`config.mk`:
```
export PLATFORM = asap7
export DESIGN_NAME = pmem_slave
export DESIGN_NICKNAME = d
export VERILOG_FILES = /design/src/rtl/pmem_pkg.sv /design/src/rtl/pmem_array.sv /design/src/rtl/pmem_slave.sv
export SDC_FILE = /design/constraint.sdc
export NUM_CORES = 1
export LEC_CHECK = 0
export BUFFER_PORTS_ARGS = -buffer_cell BUFx2_ASAP7_75t_R
export CORE_UTILIZATION = 60
export CORNER = TC
export DETAILED_ROUTE_END_ITERATION = 12
export PLACE_DENSITY = 0.82
export SETUP_SLACK_MARGIN = 5.0
export SLEW_MARGIN = 20
export SYNTH_ARGS = -nofsm -noshare
export SYNTH_HDL_FRONTEND = slang
export SYNTH_SLANG_ARGS = --single-unit
```
`constraint.sdc`:
```
# times in ps, capacitances in fF
create_clock -name clk -period 3030 [get_ports clk]
set_input_delay 454.5 -clock clk [delete_from_list [all_inputs] [get_ports clk]]
set_output_delay 454.5 -clock clk [all_outputs]
set_load 1 [all_outputs]
```
`src/rtl/pmem_pkg.sv`:
```
// ---------------------------------------------------------------------------
// pmem_pkg
// Shared definitions for the pmem_slave block: the request/response FSM state
// type and the default parameter values used by the top and its storage array.
// ---------------------------------------------------------------------------
package pmem_pkg;

  typedef enum logic [1:0] {
    IDLE = 2'd0,
    WAIT = 2'd1,
    RESP = 2'd2
  } state_t;

  localparam int DEF_ADDR_WIDTH = 4;
  localparam int DEF_DATA_WIDTH = 32;
  localparam int DEF_MEM_SIZE   = 16;
  localparam int DEF_RD_LATENCY = 1;

endpackage

```
`src/rtl/pmem_array.sv`:
```
// ---------------------------------------------------------------------------
// pmem_array
// Word-addressed storage with a byte-enabled synchronous write port, an
// asynchronous read port and an asynchronous clear that zeroes every word.
//
// Ports:
//   clk       input   write clock, rising edge
//   clear_i   input   asynchronous clear of all words (active-high)
//   we_i      input   write enable (caller guarantees waddr_i is in range)
//   waddr_i   input   write word address
//   wdata_i   input   write data
//   wstrb_i   input   byte enables, bit b covers bits 8b+7..8b
//   raddr_i   input   read word address
//   rdata_o   output  read data, 0 when raddr_i is out of range
// ---------------------------------------------------------------------------
module pmem_array
  import pmem_pkg::*;
#(
  parameter int ADDR_WIDTH = DEF_ADDR_WIDTH,
  parameter int DATA_WIDTH = DEF_DATA_WIDTH,
  parameter int MEM_SIZE   = DEF_MEM_SIZE
) (
  input  logic                    clk,
  input  logic                    clear_i,
  input  logic                    we_i,
  input  logic [ADDR_WIDTH-1:0]   waddr_i,
  input  logic [DATA_WIDTH-1:0]   wdata_i,
  input  logic [DATA_WIDTH/8-1:0] wstrb_i,
  input  logic [ADDR_WIDTH-1:0]   raddr_i,
  output logic [DATA_WIDTH-1:0]   rdata_o
);

  localparam int NUM_BYTES = DATA_WIDTH / 8;

  logic [DATA_WIDTH-1:0] mem_q [MEM_SIZE];

  always_ff @(posedge clk or posedge clear_i) begin
    if (clear_i) begin
      for (int i = 0; i < MEM_SIZE; i++) begin
        mem_q[i] <= '0;
      end
    end else if (we_i) begin
      for (int b = 0; b < NUM_BYTES; b++) begin
        if (wstrb_i[b]) begin
          mem_q[waddr_i][8*b +: 8] <= wdata_i[8*b +: 8];
        end
      end
    end
  end

  // MEM_SIZE may be smaller than the address space, so guard the read index.
  assign rdata_o = (32'(raddr_i) < MEM_SIZE) ? mem_q[raddr_i] : '0;

endmodule

```
`src/rtl/pmem_slave.sv`:
```
// ---------------------------------------------------------------------------
// pmem_slave
// Single-outstanding memory slave with valid/ready request and response
// channels. Writes commit on the accept edge; the response (read data, error,
// write echo) appears RD_LATENCY cycles after accept and is held until the
// master takes it with rsp_ready.
//
// Ports:
//   clk        input   clock, rising edge
//   reset      input   asynchronous active-high reset (also clears memory)
//   req_valid  input   request present
//   req_ready  output  slave can accept (only in IDLE)
//   req_wr     input   1 = write, 0 = read
//   req_addr   input   word address
//   req_wdata  input   write data
//   req_strb   input   byte write enables
//   rsp_valid  output  response present
//   rsp_ready  input   master accepts response
//   rsp_rdata  output  read data (0 for writes, errors and when idle)
//   rsp_err    output  address was out of range
//   rsp_wr     output  echo of req_wr of the answered request
// ---------------------------------------------------------------------------
module pmem_slave
  import pmem_pkg::*;
#(
  parameter int ADDR_WIDTH = DEF_ADDR_WIDTH,
  parameter int DATA_WIDTH = DEF_DATA_WIDTH,
  parameter int MEM_SIZE   = DEF_MEM_SIZE,
  parameter int RD_LATENCY = DEF_RD_LATENCY
) (
  input  logic                    clk,
  input  logic                    reset,
  input  logic                    req_valid,
  output logic                    req_ready,
  input  logic                    req_wr,
  input  logic [ADDR_WIDTH-1:0]   req_addr,
  input  logic [DATA_WIDTH-1:0]   req_wdata,
  input  logic [DATA_WIDTH/8-1:0] req_strb,
  output logic                    rsp_valid,
  input  logic                    rsp_ready,
  output logic [DATA_WIDTH-1:0]   rsp_rdata,
  output logic                    rsp_err,
  output logic                    rsp_wr
);

  state_t                  state_q;
  logic [ADDR_WIDTH-1:0]   addr_q;
  logic                    wr_q;
  logic                    err_q;
  logic                    rsp_valid_q;
  logic [DATA_WIDTH-1:0]   rsp_rdata_q;
  logic                    rsp_err_q;
  logic                    rsp_wr_q;

  logic                    rsp_wr_d;
  logic                    rsp_err_d;
  logic [DATA_WIDTH-1:0]   rsp_rdata_d;

  logic                    accept;
  logic                    req_in_range;
  logic [ADDR_WIDTH-1:0]   arr_raddr;
  logic [DATA_WIDTH-1:0]   arr_rdata;

  assign accept       = (state_q == IDLE) && req_valid;
  assign req_in_range = 32'(req_addr) < MEM_SIZE;

  // In IDLE the array is read straight from the request so a latency-1
  // response can be loaded on the accept edge; later it uses the captured
  // address. Nothing writes between accept and response, so both views agree.
  assign arr_raddr = (state_q == IDLE) ? req_addr : addr_q;

  pmem_array #(
    .ADDR_WIDTH (ADDR_WIDTH),
    .DATA_WIDTH (DATA_WIDTH),
    .MEM_SIZE   (MEM_SIZE)
  ) u_array (
    .clk     (clk),
    .clear_i (reset),
    .we_i    (accept && req_wr && req_in_range),
    .waddr_i (req_addr),
    .wdata_i (req_wdata),
    .wstrb_i (req_strb),
    .raddr_i (arr_raddr),
    .rdata_o (arr_rdata)
  );

  // Response payload about to be loaded: live request fields when loading on
  // the accept edge, captured fields when leaving WAIT.
  always_comb begin
    rsp_wr_d  = wr_q;
    rsp_err_d = err_q;
    if (state_q == IDLE) begin
      rsp_wr_d  = req_wr;
      rsp_err_d = !req_in_range;
    end
    rsp_rdata_d = (rsp_wr_d || rsp_err_d) ? '0 : arr_rdata;
  end

  always_ff @(posedge clk or posedge reset) begin
    if (reset) begin
      state_q     <= IDLE;
      addr_q      <= '0;
      wr_q        <= 1'b0;
      err_q       <= 1'b0;
      rsp_valid_q <= 1'b0;
      rsp_rdata_q <= '0;
      rsp_err_q   <= 1'b0;
      rsp_wr_q    <= 1'b0;
    end else begin
      case (state_q)
        IDLE: begin
          if (req_valid) begin
            addr_q <= req_addr;
            wr_q   <= req_wr;
            err_q  <= !req_in_range;
            if (RD_LATENCY == 1) begin
              state_q     <= RESP;
              rsp_valid_q <= 1'b1;
              rsp_rdata_q <= rsp_rdata_d;
              rsp_err_q   <= rsp_err_d;
              rsp_wr_q    <= rsp_wr_d;
            end else begin
              state_q <= WAIT;
            end
          end
        end
        WAIT: begin
          state_q     <= RESP;
          rsp_valid_q <= 1'b1;
          rsp_rdata_q <= rsp_rdata_d;
          rsp_err_q   <= rsp_err_d;
          rsp_wr_q    <= rsp_wr_d;
        end
        RESP: begin
          // Payload is cleared on hand-off so outputs read 0 while idle.
          if (rsp_ready) begin
            state_q     <= IDLE;
            rsp_valid_q <= 1'b0;
            rsp_rdata_q <= '0;
            rsp_err_q   <= 1'b0;
            rsp_wr_q    <= 1'b0;
          end
        end
        default: state_q <= IDLE;
      endcase
    end
  end

  assign req_ready = (state_q == IDLE);
  assign rsp_valid = rsp_valid_q;
  assign rsp_rdata = rsp_rdata_q;
  assign rsp_err   = rsp_err_q;
  assign rsp_wr    = rsp_wr_q;

endmodule

```
`asap7_excerpts/config.mk`:
```
# From asap7/config.mk (excerpt)
# The design's config.mk overrides what is set with ?=.
export DONT_USE_CELLS          = *x1p*_ASAP7* *xp*_ASAP7*
export DONT_USE_CELLS          += SDF* ICG*
export PLACE_DENSITY ?= 0.60
export MIN_ROUTING_LAYER       ?= M2
export MIN_CLK_ROUTING_LAYER   ?= M4
export MAX_ROUTING_LAYER       ?= M7
```
`asap7_excerpts/tech.lef`:
```
# From asap7/lef/asap7_tech_1x_201209.lef (excerpt)
LAYER M2
  TYPE ROUTING ;
  DIRECTION HORIZONTAL ;
  WIDTH 0.018 ;
  PITCH 0.045 0.036 ;
END M2
LAYER M3
  TYPE ROUTING ;
  DIRECTION VERTICAL ;
  PITCH 0.036 ;
  WIDTH 0.018 ;
END M3
LAYER M4
  TYPE ROUTING ;
  DIRECTION HORIZONTAL ;
  PITCH 0.048 ;
  WIDTH 0.024 ;
END M4
LAYER M5
  TYPE ROUTING ;
  DIRECTION VERTICAL ;
  PITCH 0.048 ;
  WIDTH 0.024 ;
END M5
LAYER M6
  TYPE ROUTING ;
  DIRECTION HORIZONTAL ;
  PITCH 0.064 ;
  WIDTH 0.032 ;
END M6
LAYER M7
  TYPE ROUTING ;
  DIRECTION VERTICAL ;
  PITCH 0.064 ;
  WIDTH 0.032 ;
  TYPE ROUTING ;
  DIRECTION VERTICAL ;
END M7
# From asap7/lef/asap7sc7p5t_28_R_1x_220121a.lef (excerpt)
SITE asap7sc7p5t
  CLASS CORE ;
  SIZE 0.054 BY 0.270 ;
END asap7sc7p5t
```
`asap7_excerpts/setRC.tcl`:
```
# From asap7/setRC.tcl (excerpt)
# kohm/um and fF/um, for estimates until the routed wires are extracted.
set_layer_rc -layer M2 -resistance 4.62311E-02 -capacitance 1.84542E-01
set_layer_rc -layer M3 -resistance 3.63251E-02 -capacitance 1.53955E-01
set_layer_rc -layer M4 -resistance 2.03083E-02 -capacitance 1.89434E-01
set_layer_rc -layer M5 -resistance 1.93005E-02 -capacitance 1.71593E-01
set_layer_rc -layer M6 -resistance 1.18619E-02 -capacitance 1.76146E-01
set_layer_rc -layer M7 -resistance 1.25311E-02 -capacitance 1.47030E-01
set_wire_rc -signal -resistance 3.23151E-02 -capacitance 1.73323E-01
set_wire_rc -clock -resistance 5.13971E-02 -capacitance 1.44549E-01
```
`asap7_excerpts/cells.lib`:
```
/* Parts of the Liberty data used for synthesis and timing (excerpt, values as in the source). It
   holds, for a selection of cell families, the type with the most instances after synthesis of the
   first run. Some cells of the worst setup path after layout of the first run are included. Some of
   that path's arcs have their delay table, with only the index points near the path's slews and
   loads. Where several tables fit an arc's edges, the slowest sets its delay; tables that set no
   delay on this path are left out. The other tables are samples, cut to their first index points.
   Units and nominal conditions, the same in each file, are given once. Everything else is left out.
   */
/* asap7/lib/NLDM/asap7sc7p5t_INVBUF_RVT_TT_nldm_220122.lib.gz */
library (asap7sc7p5t_INVBUF_RVT_TT_nldm_211120) {
  delay_model : table_lookup;
  capacitive_load_unit (1,ff);
  leakage_power_unit : "1pW";
  time_unit : "1ps";
  voltage_unit : "1V";
  nom_temperature : 25;
  nom_voltage : 0.7;
  operating_conditions (PVT_0P7V_25C) {
    process : 1;
    temperature : 25;
    voltage : 0.7;
  }
  lu_table_template (delay_template_7x7_x1) {
    variable_1 : input_net_transition;
    variable_2 : total_output_net_capacitance;
  }
  cell (BUFx3_ASAP7_75t_R) {
    area : 0.08748;
    pin (Y) {
      direction : output;
      function : "A";
      timing () {
        related_pin : "A";
        timing_sense : positive_unate;
        timing_type : combinational;
        cell_fall (delay_template_7x7_x1) {
          index_1 ("80, 160, 320");
          index_2 ("23.04, 46.08");
          values ( \
            "63.009, 88.0221", \
            "75.8811, 100.929", \
            "93.6845, 118.575" \
          );
        }
      }
    }
    pin (A) {
      direction : input;
      capacitance : 0.62959;
    }
  }
}
/* asap7/lib/NLDM/asap7sc7p5t_OA_RVT_TT_nldm_211120.lib.gz */
library (asap7sc7p5t_OA_RVT_TT_nldm_211120) {
  lu_table_template (delay_template_7x7_x1) {
    variable_1 : input_net_transition;
    variable_2 : total_output_net_capacitance;
  }
  power_lut_template (power_template_7x7_x1) {
    variable_1 : input_transition_time;
    variable_2 : total_output_net_capacitance;
  }
  cell (OA21x2_ASAP7_75t_R) {
    area : 0.10206;
    leakage_power () {
      value : 177.822;
    }
    pin (Y) {
      direction : output;
      function : "(A1 * B) + (A2 * B)";
      internal_power () {
        related_pin : "B";
        when : "(!A1 * A2)";
        rise_power (power_template_7x7_x1) {
          index_1 ("5, 10, 20");
          index_2 ("1.44, 2.88");
          values ( \
            "0.171632, 0.179926", \
            "0.167973, 0.176017", \
            "0.163838, 0.167562" \
          );
        }
      }
    }
    pin (A1) {
      direction : input;
      capacitance : 0.554684;
    }
    pin (A2) {
      direction : input;
      capacitance : 0.584891;
    }
    pin (B) {
      direction : input;
      capacitance : 0.572654;
    }
  }
  cell (OA22x2_ASAP7_75t_R) {
    area : 0.1458;
    pin (Y) {
      direction : output;
      function : "(A1 * B1) + (A1 * B2) + (A2 * B1) + (A2 * B2)";
      timing () {
        related_pin : "B2";
        timing_sense : positive_unate;
        timing_type : combinational;
        when : "(A1 * !A2 * !B1)";
        cell_rise (delay_template_7x7_x1) {
          index_1 ("80, 160, 320");
          index_2 ("1.44, 2.88");
          values ( \
            "35.5927, 39.4211", \
            "43.968, 48.002", \
            "54.64, 59.1741" \
          );
        }
      }
    }
    pin (A1) {
      direction : input;
      capacitance : 0.547235;
    }
    pin (A2) {
      direction : input;
      capacitance : 0.585863;
    }
    pin (B1) {
      direction : input;
      capacitance : 0.500152;
    }
    pin (B2) {
      direction : input;
      capacitance : 0.554659;
    }
  }
}
/* asap7/lib/NLDM/asap7sc7p5t_SEQ_RVT_TT_nldm_220123.lib */
library (asap7sc7p5t_SEQ_RVT_TT_nldm_220123) {
  power_lut_template (passive_power_template_7x1) {
    variable_1 : input_transition_time;
  }
  cell (DFFASRHQNx1_ASAP7_75t_R) {
    area : 0.37908;
    leakage_power () {
      value : 288.555;
    }
    pin (QN) {
      direction : output;
      function : "IQN";
    }
    pin (CLK) {
      direction : input;
      capacitance : 0.462899;
      internal_power () {
        when : "(!D * !RESETN * !SETN * !QN)";
        rise_power (passive_power_template_7x1) {
          index_1 ("5, 10");
          values ( \
            "0.267014, 0.264108" \
          );
        }
      }
    }
    pin (D) {
      direction : input;
      capacitance : 0.561679;
    }
    pin (RESETN) {
      direction : input;
      capacitance : 0.73979;
    }
    pin (SETN) {
      direction : input;
      capacitance : 1.07945;
    }
    ff (IQN,IQNN) {
      clear : "!SETN";
      clocked_on : "CLK";
      next_state : "!D";
      preset : "!RESETN";
    }
  }
}
/* asap7/lib/NLDM/asap7sc7p5t_SIMPLE_RVT_TT_nldm_211120.lib.gz */
library (asap7sc7p5t_SIMPLE_RVT_TT_nldm_211120) {
  lu_table_template (delay_template_7x7_x1) {
    variable_1 : input_net_transition;
    variable_2 : total_output_net_capacitance;
  }
  cell (NAND2x1_ASAP7_75t_R) {
    area : 0.08748;
    leakage_power () {
      value : 91.2355;
    }
    pin (Y) {
      direction : output;
      function : "(!A) + (!B)";
    }
    pin (A) {
      direction : input;
      capacitance : 0.990183;
    }
    pin (B) {
      direction : input;
      capacitance : 0.990331;
    }
  }
  cell (NAND2x2_ASAP7_75t_R) {
    area : 0.1458;
    pin (Y) {
      direction : output;
      function : "(!A) + (!B)";
      timing () {
        related_pin : "A";
        timing_sense : negative_unate;
        timing_type : combinational;
        cell_fall (delay_template_7x7_x1) {
          index_1 ("160, 320");
          index_2 ("23.04, 46.08");
          values ( \
            "71.4222, 108.513", \
            "92.0841, 137.895" \
          );
        }
      }
    }
    pin (A) {
      direction : input;
      capacitance : 1.92205;
    }
    pin (B) {
      direction : input;
      capacitance : 2.03952;
    }
  }
  cell (OR3x1_ASAP7_75t_R) {
    area : 0.08748;
    pin (Y) {
      direction : output;
      function : "(A) + (B) + (C)";
      timing () {
        related_pin : "C";
        timing_sense : positive_unate;
        timing_type : combinational;
        cell_fall (delay_template_7x7_x1) {
          index_1 ("40, 80");
          index_2 ("0.72, 1.44");
          values ( \
            "34.8504, 38.4776", \
            "40.131, 43.9123" \
          );
        }
      }
    }
    pin (A) {
      direction : input;
      capacitance : 0.591509;
    }
    pin (B) {
      direction : input;
      capacitance : 0.553062;
    }
    pin (C) {
      direction : input;
      capacitance : 0.553348;
    }
  }
}
```
# == Cells and area after synthesis of the first run, for the excerpt's cell types ==
# synth_cells_by_type
cell_type,n,total_area_um2
DFFASRHQNx1,549,208.115
NAND2x1,487,42.603
OA21x2,482,49.193
OA22x2,95,13.851
BUFx3,45,3.937
OR3x1,34,2.974
NAND2x2,5,0.729
other types (26),1188,108.490
all cells,2885,429.891

# == Cell delays on the worst setup path of the routed design of the first run ==
# With extracted wires. A load is pins plus wire; the timer also models wire resistance, so a delay can differ from the table's value at that load.
# layout_path_start
path_type,input-to-reg
input_arrival_ps,454.5
# layout_path_arcs
cell_type,arc,edges,wire_delay_in_ps,in_slew_ps,fanout,load_cap_fF,cell_delay_ps
BUFx2,A->Y,rise->rise,0.1,0.4,51,39.78,71.0
INVx2,A->Y,rise->fall,28.2,216.7,4,4.05,39.3
NAND2x2,B->Y,fall->rise,0.2,52.5,49,43.90,104.5
NAND2x2,A->Y,rise->fall,11.7,223.0,42,34.60,95.6
BUFx3,A->Y,fall->fall,11.4,156.2,42,36.87,85.8
NAND2x2,A->Y,fall->rise,8.4,101.2,24,26.24,92.1
OA22x2,B2->Y,rise->rise,9.6,143.9,1,1.24,41.7
AOI21x1,A2->Y,rise->fall,0.2,13.8,1,0.65,9.5
OR3x1,C->Y,fall->fall,0.0,41.6,1,0.73,35.1
# layout_capture
arrival_ps,1099.1
required_ps,3122.3
setup_slack_ps,2023.2

==> results of run 1 <==
[metrics by stage]
step	instance area [um^2]	cells
detailed placement	449	3525
floorplan	454	3433
global route	464	3587
CTS	462	3581
finish	464	3587
global placement	449	3525
[layout by cell type (no fill, tap or decap), types with 2 or more instances in the layout]
cell type,Yosys,routed
AOI211x1,31,31
BUFx16f,0,30
BUFx2,200,83
INVx4,1,4
AND3x1,237,237
DFFASRHQNx1,549,549
OA211x2,64,64
INVx1,71,69
AND2x2,70,70
AO21x1,283,283
INVx2,2,3
AND2x4,4,4
BUFx10,0,5
AO32x1,31,31
BUFx24,0,2
NAND3x1,4,4
BUFx3,45,18
TIEHIx1,1,549
NAND2x1,487,487
OA22x2,95,95
AOI21x1,62,62
NAND2x2,5,5
AO221x1,33,33
OA21x2,482,482
BUFx8,0,10
NOR2x1,68,68
INVx3,0,6
BUFx6f,7,7
AND4x1,7,7
OR2x6,2,2
OR3x1,34,34
OR2x2,3,3
[Yosys cell counts]
cell,n
AO32x1,31
OR2x6,2
NOR2x1,68
NAND2x1,487
NAND2x2,5
NAND3x1,4
OAI21x1,1
AOI21x1,62
OR2x2,3
OA211x2,64
AND3x2,1
AND2x4,4
TIEHIx1,1
AND3x1,237
DFFASRHQNx1,549
AND4x1,7
BUFx12f,1
BUFx4f,2
INVx1,71
BUFx5,1
INVx4,1
AOI211x1,31
INVx2,2
AO21x1,283
BUFx3,45
BUFx2,200
OA21x2,482
OR3x1,34
AND2x2,70
TIELOx1,1
AO221x1,33
BUFx6f,7
OA22x2,95
[cell type report]
type	count	area, um^2
Fill cell	3509	244
Sequential cell	549	208
Multi-Input combinational cell	2004	198
Tie cell	550	24.1
Clock buffer	47	12.0
Timing Repair Buffer	108	9.87
Tap cell	246	7.17
Inverter	74	3.37
Clock inverter	9	0.758
[layer usage]
| layer | up-vias | wire length, um | GRT usage, % |
|---|---|---|---|
| M1 | 10350 | - | - |
| M2 | 17392 | 3200 | 36.1 |
| M3 | 3138 | 5260 | 30.7 |
| M4 | 208 | 1740 | 3.16 |
| M5 | 2 | 246 | 2.16 |
| M6 | 0 | 2 | 0 |
| M7 | - | 0 | 0 |
[worst max path at each step]
| stage | startpoint | endpoint | slack, ps |
|---|---|---|---|
| floorplan | reset | addr_q[0] | 1041 |
| global placement | req_addr[0] | rsp_rdata[31] | 1972 |
| detailed placement | req_addr[0] | rsp_rdata[31] | 1962 |
| CTS | req_addr[0] | rsp_rdata[26] | 2074 |
| global route | req_addr[0] | rsp_rdata[23] | 2031 |
| finish | req_addr[0] | rsp_rdata[23] | 2023 |
[flip-flops by register name, indices dropped and copies added, names as in the netlist]
signal / cells
rsp_rdata: 32
rsp_wr: 1
rsp_valid: 1
addr_q: 3
u_array.mem_q: 512
[power by group]
group	total (W)	switching, W	internal [W]
sequential	0.000237	0.0000158	0.000221
clock	0.000160	0.0000760	0.0000841
combinational	0.000163	0.0000868	0.0000757
total	0.000560	0.000179	0.000381
[cell families after synthesis]
| family | Yosys count | share of synthesized area (%) |
|---|---|---|
| AOI/OAI and AO/OA | 1082 | 27.1 |
| buffers and inverters | 330 | 5.46 |
| DFF | 549 | 48.4 |
| other | 2 | 0.0203 |
| and+or+nand+nor | 922 | 19.0 |
==> flow_summary.ini, run 1 <==
[outcome]
status = complete, no violations

[synth]
synth_cells = 2885
synthesis.yosys.warnings = 1
synth_area_per_cell_um2 = 0.149
synthesis_stage_register_bit_count = 549
post-synth-top-area-cell = DFFASRHQNx1
yosys.cell_types.count = 33
share_of_the_yosys_chip_area_belonging_to_registers_pct = 48.4
yosys-top-cells-area = DFFASRHQNx1 (48%), OA21x2 (11%), NAND2x1 (9.9%)
mappedNetlistArea_um2 = 430
netlist.area_leader.share_pct = 48.4

[timing]
finalSetupViolations = 0
min_period_over_period_pct = 33.2
report.final.hold_viol_count = 0
timing.max_slew.rel_slack_pct = 12.1
rsz0062_at_grt = no
worstMarginPinSlew_ps = 281
setup_tns_ps = 0
fin_skew_ps = 14.0
fmaxAchievable_ghz = 0.993
hold_ws_ps = 58.9
final-max-slew-violation-count = 0
setup_slack_ps = 2023
period_needed_ps = 1007

[setup_path]
timing.critical_path.slowest_stage_cell = NAND2x2
timing.critical_path.to_type = flop
critical_path_buf_inv_count = 3
worstPathCellList = BUFx2 > INVx2 > NAND2x2 > NAND2x2 > BUFx3 > NAND2x2 > OA22x2 > AOI21x1 > OR3x1
worst-r2r-cell-count = 9
cp.required_ps = 3122
critical_path_class = primary input to flop
crit_top_cell = NAND2x2
critical_path.max_fanout = 51
critical_path_arrival_ps = 1099
r2r_end = rsp_rdata[23]
timing.critical_path.from_type = primary input
worst_r2r_startpoint = rsp_valid
crit_family = simple AND/OR/NAND/NOR gates
critical-path-max-stage-delay_ps = 105
rrSetupSlack_ps = 2302
worstSetupPathDepth = 9

[power_and_ir_drop]
power_per_cell_area_mw_per_mm2 = 1210
totalPowerFinal_w = 0.000560
max-vdd-ir-drop_uv = 778
power_leakage_nw = 361

[detailed_routing]
drt-pass1-iter-count = 4
vias = 31090
drt.antenna.violating_nets = 0
drt_iter0_markers = 1148
routed_via_density = 8.67
drt_drc_violations_left = 0
detail_route.wl_per_cell_um = 2.91
drt_wl_total_um = 10400

[place]
port-buffer-count = 79
dp_worst_setup_slack_ps = 1962
hpwlAfterDp_um = 6200
gp_congestion = 0.585

[min_path]
hold-path-cell-count = 1
worst_hold_path_type = flop to flop
min_from = rsp_wr
hold-path-endpoint = rsp_wr

[grt]
wire_length_of_the_first_global_routing_pass_um = 15600
first_global_vias = 27369
global_route.overflow_total = 0
grt_use_total_pct = 14.7
grt_start_max_net_pins = 120

[clock_tree]
cts_tree = done
clock_buffers_created_by_tritoncts = 31
cts.path.max_buffers = 3
tritoncts_num_sinks = 549
clock_latency_ps = 107
cts.clk_slew.worst_paths_ps = 18
post_cts_hold_buffer_count = 0
cts_root_buf = BUFx8
cts.htree.levels = 1
post_cts.resized_instances = 0
post_cts.repair.setup_buffers = 0

[floorplanning]
effective_utilization_at_floorplan_pct = 60.8
io_pins = 81
placementRows = 98
die_width_um = 28.8
design.die.area_um2 = 828
dieHeight_um = 28.8
core_region_area_um2 = 707

[cells_and_area]
antennaDiodeCount = 0
finish.utilization_pct = 65.5
nets = 3363
area_overhead_vs_synth_pct = 7.84
drive_above_1_share_pct = 26.8

[run]
max_cap_viol_count = 0
(Power assumes the default switching activity.)
==> inputs of run 2 (changes only) <==
--- a/config.mk
+++ b/config.mk
@@ -5,8 +5,9 @@
 export SDC_FILE = /design/constraint.sdc
 export NUM_CORES = 1
 export LEC_CHECK = 0
+export ABC_AREA = 1
 export BUFFER_PORTS_ARGS = -buffer_cell BUFx2_ASAP7_75t_R
-export CORE_UTILIZATION = 60
+export CORE_UTILIZATION = 57
 export CORNER = TC
 export DETAILED_ROUTE_END_ITERATION = 12
 export PLACE_DENSITY = 0.82
==> constraint.sdc (replaced) <==
# times in ps, capacitances in fF
create_clock -name clk -period 880 [get_ports clk]
set_input_delay 132 -clock clk [delete_from_list [all_inputs] [get_ports clk]]
set_output_delay 132 -clock clk [all_outputs]
set_load 1 [all_outputs]
==> run 2 against run 1 <==
Clock power grew to 3.4 times the previous value. Synthesized cell count rose by 16%. Core utilization down 3.2 points. Critical endpoint is now rsp_rdata[19]. Critical path type is now flop to flop. Final cell count grew 13%. Worst setup slack worse by 1700 ps. Sequential share of layout area fell by 2.9 points. Flip-flop and latch count is 1 higher. Area after synthesis grew 7.0%. Power increased to 3.7 times the previous value. Die area is 12% higher. Global-route usage fell by 1.9 points.
==> flow_summary.ini, run 2 <==
[synth]
yosys-top-cells-area = DFFASRHQNx1 (45%), OAI21x1 (12%), NOR2x1 (9.7%)
synth_comb_area_leader = compound AO/OA/AOI/OAI gates
yosys-top-cells-count = DFFASRHQNx1 (550), NOR2x1 (509), OAI21x1 (454), AO21x1 (378), NAND2x1 (358)
yosys.area_share.adder_pct = 0
yosys.cell_types.count = 25
synth_cells = 3333
netlist.area_leader.share_pct = 45.3
yosysMostFrequentCell = DFFASRHQNx1
synthFlopType = DFFASRHQNx1
synthesis.yosys.warnings = 1
async_reset_ff_share_pct = 100
mappedNetlistArea_um2 = 460
share_of_the_yosys_chip_area_belonging_to_registers_pct = 45.3
post-synth-top-area-cell = DFFASRHQNx1
synth_area_per_cell_um2 = 0.138
synth_compound_area_share_pct = 28.2
synthesis_stage_register_bit_count = 550
synth_xor_xnor_area_share_pct = 0
synthSimpleGateAreaFrac_pct = 19.1

[place]
gp_congestion = 0.575
port-buffer-count = 79
dp_worst_setup_slack_ps = 286
hpwlAfterDp_um = 6290

[clock_tree]
clock_buffers_created_by_tritoncts = 30
cts_root_buf = BUFx8
clock_latency_ps = 109
post_cts.repair.setup_buffers = 0
tritoncts_num_sinks = 550
post_cts.resized_instances = 0
cts.path.max_buffers = 3
cts.clk_slew.worst_paths_ps = 18
post_cts_hold_buffer_count = 0
cts.htree.levels = 1
cts_tree = done

[setup_path]
crit_start = rsp_valid
cp.required_ps = 956
timing.critical_path.from_type = flop
worst-r2r-cell-count = 10
rrSetupSlack_ps = 279
timing.critical_path.to_type = flop
critical_path_class = flop to flop
worst_r2r_startpoint = rsp_valid
r2r_end = rsp_rdata[19]
critical_path.max_fanout = 35
critical_path_arrival_ps = 676

[cells_and_area]
drive_above_1_share_pct = 8.98
antennaDiodeCount = 0
nets = 3832
layout.cells.most_common_list = DFFASRHQNx1 (550), TIEHIx1 (550), NOR2x1 (509)
area_overhead_vs_synth_pct = 7.88
num-fill-cells = 4020
max_flop_register = u_array.mem_q
largest_register_ffs = 512

[floorplanning]
core_region_area_um2 = 796
placementRows = 104
design.die.area_um2 = 925
dieHeight_um = 30.4
die_width_um = 30.4
io_pins = 81
effective_utilization_at_floorplan_pct = 57.8

[detailed_routing]
drt-pass1-iter-count = 4
drt.antenna.violating_nets = 0
routed_via_density = 7.70
vias = 31346
drt_drc_violations_left = 0
drt_wl_total_um = 9970
drt_iter0_markers = 677
detail_route.wl_per_cell_um = 2.45

[timing]
timing.max_slew.rel_slack_pct = 20.5
period_needed_ps = 601
finalSetupViolations = 0
worstMarginPinSlew_ps = 254
setup_slack_ps = 279
fin_skew_ps = 16.4
fmaxAchievable_ghz = 1.66
min_period_over_period_pct = 68.3
rsz0062_at_grt = no
setup_tns_ps = 0
report.final.hold_viol_count = 0
final-max-slew-violation-count = 0

[power_and_ir_drop]
max-vdd-ir-drop_uv = 2170
totalPowerFinal_w = 0.00205
power_per_cell_area_mw_per_mm2 = 4130
power_leakage_nw = 332

[outcome]
status = complete, no violations

[grt]
grt.m3_usage_pct = 27.0
grt_start_max_net_pins = 125
top_usage_layer = M2
global_route.overflow_total = 0
use_m2_pct = 31.2
grtUsagem4_pct = 2.40
grt_use_total_pct = 12.8
first_global_vias = 27957
wire_length_of_the_first_global_routing_pass_um = 15400

[min_path]
worst_hold_path_type = primary input to asynchronous set/reset pin

[run]
max_cap_viol_count = 0
==> run 2: changes by cell type after synthesis, sizes merged, moves of 95 or more <==
cell | before | now
NAND2 | 492 | 358
OA22 | 95 | 0
NOR2 | 68 | 513
OA21 | 482 | 142
AO21 | 283 | 378
INV | 74 | 341
AOI21 | 62 | 251
OAI21 | 1 | 454
AND3 | 238 | 38
==> run 2: cell families (layout without fill, tap and decap cells) <==
kind of cell           after synthesis  after routing
flip-flops                         550            550
AND/OR/NAND/NOR                    970            970
AO/OA/AOI/OAI                     1225           1225
other                                2            551
buffers and inverters              586            514
==> run 2: power by group <==
| part | total (W) | leakage [nW] | internal, W | switching [W] |
|---|---|---|---|---|
| registers | 0.000826 | 101 | 0.000755 | 0.0000709 |
| logic | 0.000686 | 213 | 0.000247 | 0.000439 |
| clock network | 0.000539 | 18.6 | 0.000273 | 0.000265 |
==> run 2: per-stage QoR <==
stage	cell area [um^2]	hold WS, ps	std cells	util (%)
2_1_floorplan	484	70.4	3882	-
3_3_place_gp	483	70.7	4012	60.6
3_5_place_dp	483	69.7	4014	60.7
4_1_cts	495	39.8	4069	62.2
5_1_grt	496	33.4	4071	62.3
6_report	496	37.2	4071	62.3
==> run 2: layout make-up <==
class	count	area, um^2	area share (%)
multi-input cells	2195	218	43.9
flip-flops and latches	550	208	42.0
clock inverters	13	1.11	0.223
clock buffers	42	11.2	2.26
repair buffers	118	10.8	2.18
well taps	261	7.61	1.53
inverters	341	15.2	3.06
tie cells	551	24.1	4.86
==> run 2: how the worst max path moves through the flow <==
stage	end	cells after the start
floorplan	addr_q[0]	1
global placement	rsp_rdata[30]	8
detailed placement	rsp_rdata[19]	8
CTS	rsp_rdata[19]	7
global route	rsp_rdata[21]	10
finish	rsp_rdata[19]	10
==> run 2: metal layers <==
metal,share of wire (%),wire length [um]
M2,33,3260
M3,51,5050
M4,14,1400
M5,2.5,254
M6,0,0
M7,0,0
==> run 2: critical path, stage by stage, from the launching register on <==
cell	delay, ps
DFFASRHQNx1	128
INVx4	28
NOR2x1	15
BUFx3	62
NOR2x2	97
BUFx3	88
NAND2x1	35
NAND2x1	16
NAND3x1	21
AOI21x1	20
OAI21x1	19
